--- src/rtl/pipe_pkg.sv ---
// pipe_pkg
// Shared definitions for the elastic pipeline stage registers.
//   - pipe_state_t : occupancy state of a stage register
//                    (EMPTY = nothing held, BUSY = main register full,
//                     FULL = main and skid registers both full)
//   - per-boundary control/payload widths and bubble control values
//     for the IF/ID, ID/EX, EX/MEM and MEM/WB instances.
package pipe_pkg;

  typedef enum logic [1:0] {
    EMPTY = 2'd0,
    BUSY  = 2'd1,
    FULL  = 2'd2
  } pipe_state_t;

  // Control bundle widths per stage boundary
  localparam int IF_ID_CTRL_W  = 10;
  localparam int ID_EX_CTRL_W  = 10;
  localparam int EX_MEM_CTRL_W = 10;
  localparam int MEM_WB_CTRL_W = 10;

  // Payload widths per stage boundary
  localparam int IF_ID_DATA_W  = 123;
  localparam int ID_EX_DATA_W  = 123;
  localparam int EX_MEM_DATA_W = 123;
  localparam int MEM_WB_DATA_W = 123;

  // Bubble control values: all-zero control means no regfile write and
  // no memory write, so a bubble is architecturally inert.
  localparam logic [IF_ID_CTRL_W-1:0]  IF_ID_CTRL_BUBBLE  = '0;
  localparam logic [ID_EX_CTRL_W-1:0]  ID_EX_CTRL_BUBBLE  = '0;
  localparam logic [EX_MEM_CTRL_W-1:0] EX_MEM_CTRL_BUBBLE = '0;
  localparam logic [MEM_WB_CTRL_W-1:0] MEM_WB_CTRL_BUBBLE = '0;

  // Default counter width for the performance counters
  localparam int PIPE_CNT_W = 16;

endpackage

--- src/rtl/pipe_sat_cnt.sv ---
// pipe_sat_cnt
// Saturating up-counter used by the pipeline performance counters.
// The count stops at all-ones instead of wrapping.
// Ports:
//   clk   : clock, counts on rising edge
//   rst   : asynchronous active-high reset, clears the count
//   en    : count enable
//   count : current count value (CNT_W bits)
module pipe_sat_cnt #(
  parameter int CNT_W = 16
) (
  input  logic             clk,
  input  logic             rst,
  input  logic             en,
  output logic [CNT_W-1:0] count
);

  // Increment while enabled, but freeze once every bit is set
  always_ff @(posedge clk or posedge rst) begin
    if (rst) begin
      count <= '0;
    end else if (en && (count != {CNT_W{1'b1}})) begin
      count <= count + 1'b1;
    end
  end

endmodule

--- src/rtl/pipe_stage_reg.sv ---
// pipe_stage_reg
// Elastic pipeline register between two processor stages. Carries a
// control bundle and a payload with a valid/ready handshake, honours
// downstream back-pressure, supports a synchronous flush that turns the
// stage into a bubble, and counts back-pressured cycles.
//
// Build option (macro PIPE_SKID_EN):
//   defined   : main + skid register, in_ready is a flop output so no
//               combinational ready path runs from out_ready to in_ready.
//   undefined : main register only, in_ready = !out_valid | out_ready.
//
// Ports:
//   clk       : clock
//   rst       : asynchronous active-high reset
//   flush     : synchronous kill of stage contents
//   in_valid  : upstream item valid
//   in_ready  : stage can accept an item
//   in_ctrl   : upstream control bundle (CTRL_W)
//   in_data   : upstream payload (DATA_W)
//   out_valid : out_ctrl/out_data hold a valid item
//   out_ready : downstream accepts this cycle
//   out_ctrl  : registered control, CTRL_BUBBLE while out_valid=0
//   out_data  : registered payload, holds last value while out_valid=0
//   stall_cnt : saturating count of cycles with out_valid & !out_ready
module pipe_stage_reg
  import pipe_pkg::*;
#(
  parameter int                 CTRL_W      = 10,
  parameter int                 DATA_W      = 123,
  parameter logic [CTRL_W-1:0]  CTRL_BUBBLE = '0,
  parameter int                 CNT_W       = 16
) (
  input  logic              clk,
  input  logic              rst,
  input  logic              flush,
  input  logic              in_valid,
  output logic              in_ready,
  input  logic [CTRL_W-1:0] in_ctrl,
  input  logic [DATA_W-1:0] in_data,
  output logic              out_valid,
  input  logic              out_ready,
  output logic [CTRL_W-1:0] out_ctrl,
  output logic [DATA_W-1:0] out_data,
  output logic [CNT_W-1:0]  stall_cnt
);

  pipe_state_t       state;
  pipe_state_t       state_nxt;
  logic [CTRL_W-1:0] main_ctrl;
  logic [DATA_W-1:0] main_data;
  logic [CTRL_W-1:0] ctrl_nxt;
  logic [DATA_W-1:0] data_nxt;
  logic              in_xfer;
  logic              load_main_in;

  assign in_xfer  = in_valid & in_ready;
  assign out_ctrl = main_ctrl;
  assign out_data = main_data;

`ifdef PIPE_SKID_EN

  logic [CTRL_W-1:0] skid_ctrl;
  logic [DATA_W-1:0] skid_data;
  logic              load_main_skid;
  logic              load_skid;

  // Next-state logic for the two-entry stage. Flush wins over every
  // other event; the skid entry only ever refills the main register.
  always_comb begin
    state_nxt      = state;
    load_main_in   = 1'b0;
    load_main_skid = 1'b0;
    load_skid      = 1'b0;
    if (flush) begin
      state_nxt = EMPTY;
    end else begin
      case (state)
        EMPTY: begin
          if (in_valid) begin
            state_nxt    = BUSY;
            load_main_in = 1'b1;
          end
        end
        BUSY: begin
          if (in_xfer && out_ready) begin
            load_main_in = 1'b1;
          end else if (in_xfer) begin
            state_nxt = FULL;
            load_skid = 1'b1;
          end else if (out_ready) begin
            state_nxt = EMPTY;
          end
        end
        FULL: begin
          if (out_ready) begin
            state_nxt      = BUSY;
            load_main_skid = 1'b1;
          end
        end
        default: state_nxt = EMPTY;
      endcase
    end
  end

  // Main register source selection: fresh input, or the parked skid item
  always_comb begin
    data_nxt = main_data;
    if (load_main_in) begin
      data_nxt = in_data;
    end else if (load_main_skid) begin
      data_nxt = skid_data;
    end
  end

  // Control follows the same selection, but an empty stage shows a bubble
  always_comb begin
    ctrl_nxt = main_ctrl;
    if (state_nxt == EMPTY) begin
      ctrl_nxt = CTRL_BUBBLE;
    end else if (load_main_in) begin
      ctrl_nxt = in_ctrl;
    end else if (load_main_skid) begin
      ctrl_nxt = skid_ctrl;
    end
  end

  // Skid register and registered ready; ready is precomputed from the
  // next state so it never depends combinationally on out_ready.
  always_ff @(posedge clk or posedge rst) begin
    if (rst) begin
      skid_ctrl <= '0;
      skid_data <= '0;
      in_ready  <= 1'b1;
    end else begin
      if (load_skid) begin
        skid_ctrl <= in_ctrl;
        skid_data <= in_data;
      end
      in_ready <= (state_nxt != FULL);
    end
  end

`else

  // Single-entry stage: accept whenever the held item leaves this cycle
  // or there is none.
  assign in_ready = ~out_valid | out_ready;

  // Next-state logic without a skid entry; FULL is never reached.
  always_comb begin
    state_nxt    = state;
    load_main_in = 1'b0;
    if (flush) begin
      state_nxt = EMPTY;
    end else if (in_xfer) begin
      state_nxt    = BUSY;
      load_main_in = 1'b1;
    end else if (out_ready) begin
      state_nxt = EMPTY;
    end
  end

  // Main register loads only from the input; otherwise it holds
  always_comb begin
    data_nxt = main_data;
    if (load_main_in) begin
      data_nxt = in_data;
    end
  end

  // Control mirrors the data path, with a bubble whenever empty
  always_comb begin
    ctrl_nxt = main_ctrl;
    if (state_nxt == EMPTY) begin
      ctrl_nxt = CTRL_BUBBLE;
    end else if (load_main_in) begin
      ctrl_nxt = in_ctrl;
    end
  end

`endif

  // State and main register; out_valid is a flop copy of occupancy
  always_ff @(posedge clk or posedge rst) begin
    if (rst) begin
      state     <= EMPTY;
      out_valid <= 1'b0;
      main_ctrl <= CTRL_BUBBLE;
      main_data <= '0;
    end else begin
      state     <= state_nxt;
      out_valid <= (state_nxt != EMPTY);
      main_ctrl <= ctrl_nxt;
      main_data <= data_nxt;
    end
  end

  // Back-pressure counter, flush cycles included
  pipe_sat_cnt #(
    .CNT_W(CNT_W)
  ) u_stall_cnt (
    .clk  (clk),
    .rst  (rst),
    .en   (out_valid & ~out_ready),
    .count(stall_cnt)
  );

endmodule

--- config.mk ---
export PLATFORM = ihp-sg13g2
export DESIGN_NAME = pipe_stage_reg
export DESIGN_NICKNAME = d
export VERILOG_FILES = /design/src/rtl/pipe_pkg.sv /design/src/rtl/pipe_sat_cnt.sv /design/src/rtl/pipe_stage_reg.sv
export SDC_FILE = /design/constraint.sdc
export NUM_CORES = 1
export LEC_CHECK = 0
export BUFFER_PORTS_ARGS = -buffer_cell sg13g2_buf_4
export CELL_PAD_IN_SITES_DETAIL_PLACEMENT = 1
export CELL_PAD_IN_SITES_GLOBAL_PLACEMENT = 1
export CORE_AREA = 22 22 190 193
export DETAILED_ROUTE_END_ITERATION = 10
export DIE_AREA = 0 0 212 215
export HOLD_SLACK_MARGIN = 0.08
export PLACE_DENSITY = 0.88
export RECOVER_POWER = 100
export SYNTH_ARGS = -nofsm -noshare
export SYNTH_HDL_FRONTEND = slang
export SYNTH_SLANG_ARGS = --single-unit
--- constraint.sdc ---
create_clock -name clk -period 4.1 [get_ports clk]
set_clock_uncertainty 0.15 [all_clocks]
set_input_delay 0.82 -clock clk [delete_from_list [all_inputs] [get_ports clk]]
set_output_delay 0.82 -clock clk [all_outputs]
set_load 0.05 [all_outputs]
==> parameters.txt, run 1 <==
Parameter                              Value

Min path
  Hold WC Path Type    register to register

Yosys
  Post-synthesis sequential area ratio    approximately 70%
  Top-area cell type share of the netlist area    between 60 and 70%
  Number of instances in the synthesized netlist    ~400
  Net count after synthesis    about 540
  Synth cell types    23
  Ys flop type    sg13g2_dfrbpq_1
  Synth Register Bits    around 150
  Total standard cell area after synthesis    between 10000 and 15000 µm²
  Synth warn    1
  Cell types occupying the most area after synthesis    sg13g2_dfrbpq_1 69%, sg13g2_mux2_1 21%, sg13g2_o21ai_1 1.4%, sg13g2_nand2_1 1.1%, sg13g2_buf_4 0.94%
  Library cell occupying the most area in the post-synthesis netlist    sg13g2_dfrbpq_1
  Most common cell in the synthesized netlist    sg13g2_dfrbpq_1
  Mapped Avg Cell Area    about 27 µm²
  Top cell types by occurrence after synthesis    152 x sg13g2_dfrbpq_1, 127 x sg13g2_mux2_1, 17 x sg13g2_inv_1, 17 x sg13g2_nand2_1, 17 x sg13g2_o21ai_1

Clocking
  Clock latency at the later pin of the worst-skew pair    approximately 0.36 ns
  Number of clock sinks    152
  Number of levels the H-tree was split into    5
  Post_cts resized    0
  Num CTS Buffers    between 40 and 50
  Clock transition at the register clock pins on the worst setup and hold paths after CTS    0.02 ns
  Number of hold-repair buffers added at the cts stage    0
  CTS Root Cell    sg13g2_buf_8
  Count of buffers added by post-CTS timing repair for setup    0
  Number of buffers on the longest clock path    3
  TritonCTS clock tree    built

Power and ir drop
  Int Power    about 3700 µW
  Net switching power figure    roughly 1200 µW
  Pwr Total    roughly 5000 µW
  Net Sw Frac    24.3%
  Cell Pwr Density    between 300 and 400 nW/µm²
  Leakage dissipation    about 0.87 µW
  Worst-case vdd ir drop    0.00301 V
  Sequential cell fraction of total power    a little under 50%
  Clk pwr share    about a third
  Part of the total power dissipated in combinational logic    between 10% and 20%

Floorplan
  Number of well taps    0
  Standard cell core area    28500 µm²
  Number of ports placed on the die boundary    289
  Die Ht    around 220 µm
  X dimension of the die    about 210 µm
  Initial Util    approximately two fifths
  Std cell rows    45
  Area of the die    approximately 46000 µm²

GRT
  Wire length of the first global-routing pass    ~44000 µm
  Total GRT Usage    a little under a tenth
  Number of global-route vias before repair    4954
  Maximum number of pins on one net before global-route repair    17
  Antenna violations before repair    0
  GRT Residual Overflow    0

Flow run
  Maximum capacitance violations    0

Finish
  Non-Filler Instances    approximately 770
  Share of cells above drive strength 1    23.8%
  Total Nets Final    904
  Post-layout instance area    approximately 16000 µm²
  Synth-to-layout area growth    43.7%
  Filler cell count    1730
  Antenna diodes    0

STA
  Final Hold Fails    0
  Worst-margin pin slew    between 0.7 and 0.8 ns
  Top achievable clock speed    around 0.43 GHz
  Number of setup violations in the final report    0
  Max-fanout violation count    1
  Max transition margin    71.2%
  Fin. max-slew vios    0
  Final TNS setup    0 ns
  RSZ-0062 raised after global routing    false
  Shortest clock period the worst path allows after layout    approximately 2.3 ns
  Post-route fraction of the period consumed by the critical path    between 50 and 60%

Route
  Wirelength, routed    ~31000 µm
  Vias    roughly 4400
  Post-route ant nets    0
  WL per Instance    40.3 µm
  DRC violations left    0
  Number of vias per cell    5.76
  Violation count after the first detailed-route iteration    between 150 and 200
  First-pass DRT Iterations    4

Critical path
  Worst R2R Setup Slack    2.18 ns
  Highest-delay cell along the critical path    sg13g2_buf_1
  Critical path's most frequent cell    sg13g2_buf_1
  Classification of the worst setup path    input port to output port
  Largest incremental delay on the critical path    0.21 ns
  Data required, critical path    3.13 ns
  Startpoint Class    input port
  Worst-path fanout max    4
  CP Capture Point    in_ready
  Critical Path Start    out_ready
  Crit Reg-Reg Endpoint    out_data[9]
  Worst-path cell chain    buf_1 > nor2b_1 > inv_1 > buf_1
  Crit path DAT    between 1 and 1.5 ns
  Critical register-to-register path startpoint    out_valid
  Kind of end point of the critical path    output port
  Reg2Reg Depth    5

Outcome
  Status    finished, violations left
  Violations in the final reports    max-fanout violations

Placement
  Dpl cell area    between 15000 and 20000 µm²
  Buffers on Ports    about 290
  Routability congestion estimate from global placement    0.638
  Instance count after placement with tap cells included    approximately 700
  Estimated wirelength of the detail-placed design    approximately 25000 µm
power by group through the flow:
stage | Clock, µW | Combinational (µW) | Sequential, µW
after floorplan | 0 | 182 | 2760
after global placement | 0 | 971 | 2380
after detailed placement | 0 | 989 | 2390
after CTS | 1700 | 995 | 2380
after global routing | 1770 | 875 | 2390
final | 1680 | 837 | 2370
stage by stage:
stage / setup slack (ns) / utilization [%] / hold slack, ns
final: 1.77 / 54.7 / 0.141
after global routing: 1.68 / 54.7 / 0.148
after CTS: 1.85 / 58.7 / 0.141
after detailed placement: 1.47 / 53.3 / 0.133
after global placement: 1.55 / 53.3 / 0.130
after floorplan: 0.333 / - / 0.118
state kept, by name (all words and copies together) (netlist names):
| signal | cells |
|---|---|
| out_data | 123 |
| out_valid | 1 |
| state | 2 |
| u_stall_cnt.count | 16 |
| out_ctrl | 10 |
kinds of logic after synthesis:
kind of cell    Yosys count  synth area share [%]
buf+inv                  36                  2.74
xor+xnor                  6                 0.802
simple gates             52                  4.51
flops                   152                  68.6
compound gates           25                  2.12
mux                     127                  21.2
cells in the final DEF, fill, tap and decap left out, types with 8 or more instances in the layout:
master	netlist	routed
sg13g2_o21ai_1	17	17
sg13g2_buf_1	3	200
sg13g2_mux2_1	127	127
sg13g2_dfrbpq_1	152	152
sg13g2_buf_8	0	33
sg13g2_nand2_1	17	17
sg13g2_buf_4	7	135
sg13g2_buf_16	0	16
sg13g2_nand3_1	8	8
sg13g2_inv_1	17	25
metal layers:
layer	share of wire (%)	wire (µm)	track usage [%]	up-vias
Metal3	44	13600	14.0	27
Metal1	-	-	-	2250
Metal5	0	0	0	-
Metal4	0.81	251	0	0
Metal2	56	17300	23.4	2166
area by class of cell:
| type | instances | area, µm² | share of cell area [%] |
|---|---|---|---|
| Sequential cell | 152 | 7450 | 47.7 |
| Timing Repair Buffer | 336 | 3430 | 22.0 |
| Multi-Input combinational cell | 210 | 3090 | 19.8 |
| Clock buffer | 49 | 1500 | 9.64 |
| Inverter | 17 | 92.5 | 0.593 |
| Clock inverter | 8 | 43.5 | 0.279 |
critical path, delay by kind of cell:
kind | cells | cell delay (ns)
AND/OR/NAND/NOR | 1 | 0.16
buffers and inverters | 3 | 0.38
worst min-delay path by stage:
stage,startpoint,to,depth (start not counted)
after floorplan,state[1],state[1],1
after global placement,state[1],state[1],1
final,state[1],state[1],1
after global routing,state[1],state[1],1
after CTS,state[1],state[1],1
after detailed placement,state[1],state[1],1
Power figures use the tool's default switching activity.
==> run 2: changes to the inputs <==
CORE_AREA = 22 22 200 203   (was 22 22 190 193)
DIE_AREA = 0 0 222 225   (was 0 0 212 215)
PLACE_DENSITY = 0.83   (was 0.88)
clock period = 2.1 ns   (was 4.1 ns; I/O delays follow)
==> run 2 against run 1 <==
Against the previous run: clock power rose by 97%; the run still ends with max-fanout violations unresolved; count of clock-buffer cells in the layout did not move; largest power group unchanged; die area rose by 9.6%; largest cell class unchanged.
==> parameters.txt, run 2 (synthesis gave the netlist of run 1 again) <==
Parameter                              Value

Route
  Post-route ant nets    0
  Vias    approximately 5000
  First-pass DRT Iterations    4
  Wirelength, routed    roughly 36000 µm
  Number of vias per cell    5.73
  Amount of wire on Metal4 after detailed routing    around 430 µm
  Metal2 Wirelength    21100 µm
  WL per Instance    between 40 and 50 µm
  DRC violations left    0
  Metal3 Wirelength    about 15000 µm
  Violation count after the first detailed-route iteration    ~220

Power and ir drop
  Int Power    roughly 7300 µW
  Net switching power figure    between 2000 and 2500 µW
  Net Sw Frac    about a quarter
  Worst-case vdd ir drop    0.00919 V
  Clk pwr share    around 34%
  Sequential cell fraction of total power    roughly 48%
  Cell Pwr Density    approximately 570 nW/µm²
  Part of the total power dissipated in combinational logic    a little under a fifth
  Leakage dissipation    around 1 µW

GRT
  Maximum number of pins on one net before global-route repair    17
  GRT Residual Overflow    0
  Antenna violations before repair    0
  Wire length of the first global-routing pass    between 40000 and 50000 µm
  Most crowded layer after global routing    Metal2
  Routing usage on Metal4    less than 1%
  Grt Metal3 use    a little over an eighth
  Total GRT Usage    between 9 and 10%
  Number of global-route vias before repair    5516
  Fraction of Metal2 tracks used by global routing    between 20% and 30%

Floorplan
  Standard cell core area    about 32000 µm²
  Area of the die    50000 µm²
  Initial Util    between 30% and 40%
  Number of ports placed on the die boundary    289
  Die Ht    around 230 µm
  Number of well taps    0
  Std cell rows    47
  X dimension of the die    around 220 µm

Clocking
  Number of clock sinks    roughly 150
  Clock latency at the later pin of the worst-skew pair    about 0.37 ns
  Number of buffers on the longest clock path    3
  Number of levels the H-tree was split into    5
  TritonCTS clock tree    built
  Clock transition at the register clock pins on the worst setup and hold paths after CTS    around 0.030 ns
  Count of buffers added by post-CTS timing repair for setup    0
  CTS Root Cell    sg13g2_buf_8
  Num CTS Buffers    approximately 50

STA
  Top achievable clock speed    between 0.4 and 0.5 GHz
  Fin. max-slew vios    0
  Number of setup violations in the final report    0
  Post-route fraction of the period consumed by the critical path    between 90% and 100%
  Worst-margin pin slew    0.543 ns
  Max-fanout violation count    1
  Final Hold Fails    0
  Final-layout worst hold slack    roughly 0.095 ns
  Shortest clock period the worst path allows after layout    between 2 and 2.5 ns
  Final TNS setup    0 ns
  RSZ-0062 raised after global routing    false
  Post-route worst setup slack    0.0937 ns
  Max transition margin    78.3%

Critical path
  Kind of end point of the critical path    register
  Worst-path fanout max    8
  Classification of the worst setup path    input port to register
  Data required, critical path    roughly 2.2 ns
  Startpoint Class    input port
  Crit path DAT    around 2.1 ns

Outcome
  Violations in the final reports    max-fanout violations
  Status    finished, violations left

Placement
  Setup Slack @ Placement    roughly 0.084 ns
  Buffers on Ports    about 290
  Routability congestion estimate from global placement    around 0.6
  Estimated wirelength of the detail-placed design    ~25000 µm

Finish
  Total Nets Final    1005
  Commonest non-fill, non-tap cell in the layout    sg13g2_buf_1
  Antenna diodes    0
  Share of cells above drive strength 1    a little over a fifth
  Flip-flop count of the largest register, all copies and words added    123
  Commonest cells after routing, fill and taps aside    204 x sg13g2_buf_1, 152 x sg13g2_dfrbpq_1, 136 x sg13g2_buf_4, 127 x sg13g2_mux2_1, 93 x sg13g2_dlygate4sd3_1
  Synth-to-layout area growth    58.5%

Flow run
  Maximum capacitance violations    0

Min path
  Hold WC Path Type    input port to register
run 2: area by class of cell:
cell class	count	area [µm²]
repair buffers	437	5030
flip-flops and latches	152	7450
inverters	17	92.5
clock buffers	49	1500
fillers	1890	14400
multi-input cells	210	3090
clock inverters	8	43.5
run 2: power by group through the flow:
stage          Clock (µW)  Combinational, µW  Sequential (µW)
2_1_floorplan           0                356             5360
3_3_place_gp            0               1910             4650
3_5_place_dp            0               1940             4670
4_1_cts              3310               2050             4650
5_1_grt              3490               1870             4670
6_report             3310               1780             4640
run 2: through the flow:
stage	instances	total power, µW	area [µm²]	util [%]
global placement	721	6570	15300	48.4
CTS	855	10000	18100	57.3
global route	873	10000	17200	54.5
floorplan	398	5710	10900	-
finish	873	9740	17200	54.5
detailed placement	723	6610	15300	48.5
run 2: what timing repair did:
action / 4_1_cts / 5_1_grt
endpoints found under the hold margin: 74 / 18
hold buffers: 75 / 18
resized for setup: 0 / 0
run 2: final timing paths:
check / start / to / slack [ns] / depth (start not counted)
worst max-delay path: flush / out_data[81] / 0.09 / 9
worst min-delay path: in_data[75] / out_data[75] / 0.1 / 2
worst max register to register: out_valid / out_data[81] / 0.32 / 8
worst min register to register: out_ctrl[4] / out_ctrl[4] / 0.14 / 2
max in group asynchronous: rst / out_data[8] / 0.60 / 5
min in group asynchronous: rst / out_data[1] / 0.43 / 2
run 2: per-layer routing:
layer | vias to the layer above | share of wire (%)
Metal1 | 2455 | -
Metal2 | 2501 | 58
Metal3 | 50 | 41
Metal4 | 0 | 1.2
Metal5 | - | 0
run 2: worst max-delay path, cell delays in order:
cell and delay [ns]:
sg13g2_dlygate4sd3_1 0.39, sg13g2_buf_4 0.10, sg13g2_nor3_1 0.15, sg13g2_buf_8 0.13
sg13g2_buf_2 0.13, sg13g2_buf_2 0.10, sg13g2_buf_1 0.19, sg13g2_buf_1 0.27
sg13g2_mux2_1 0.23
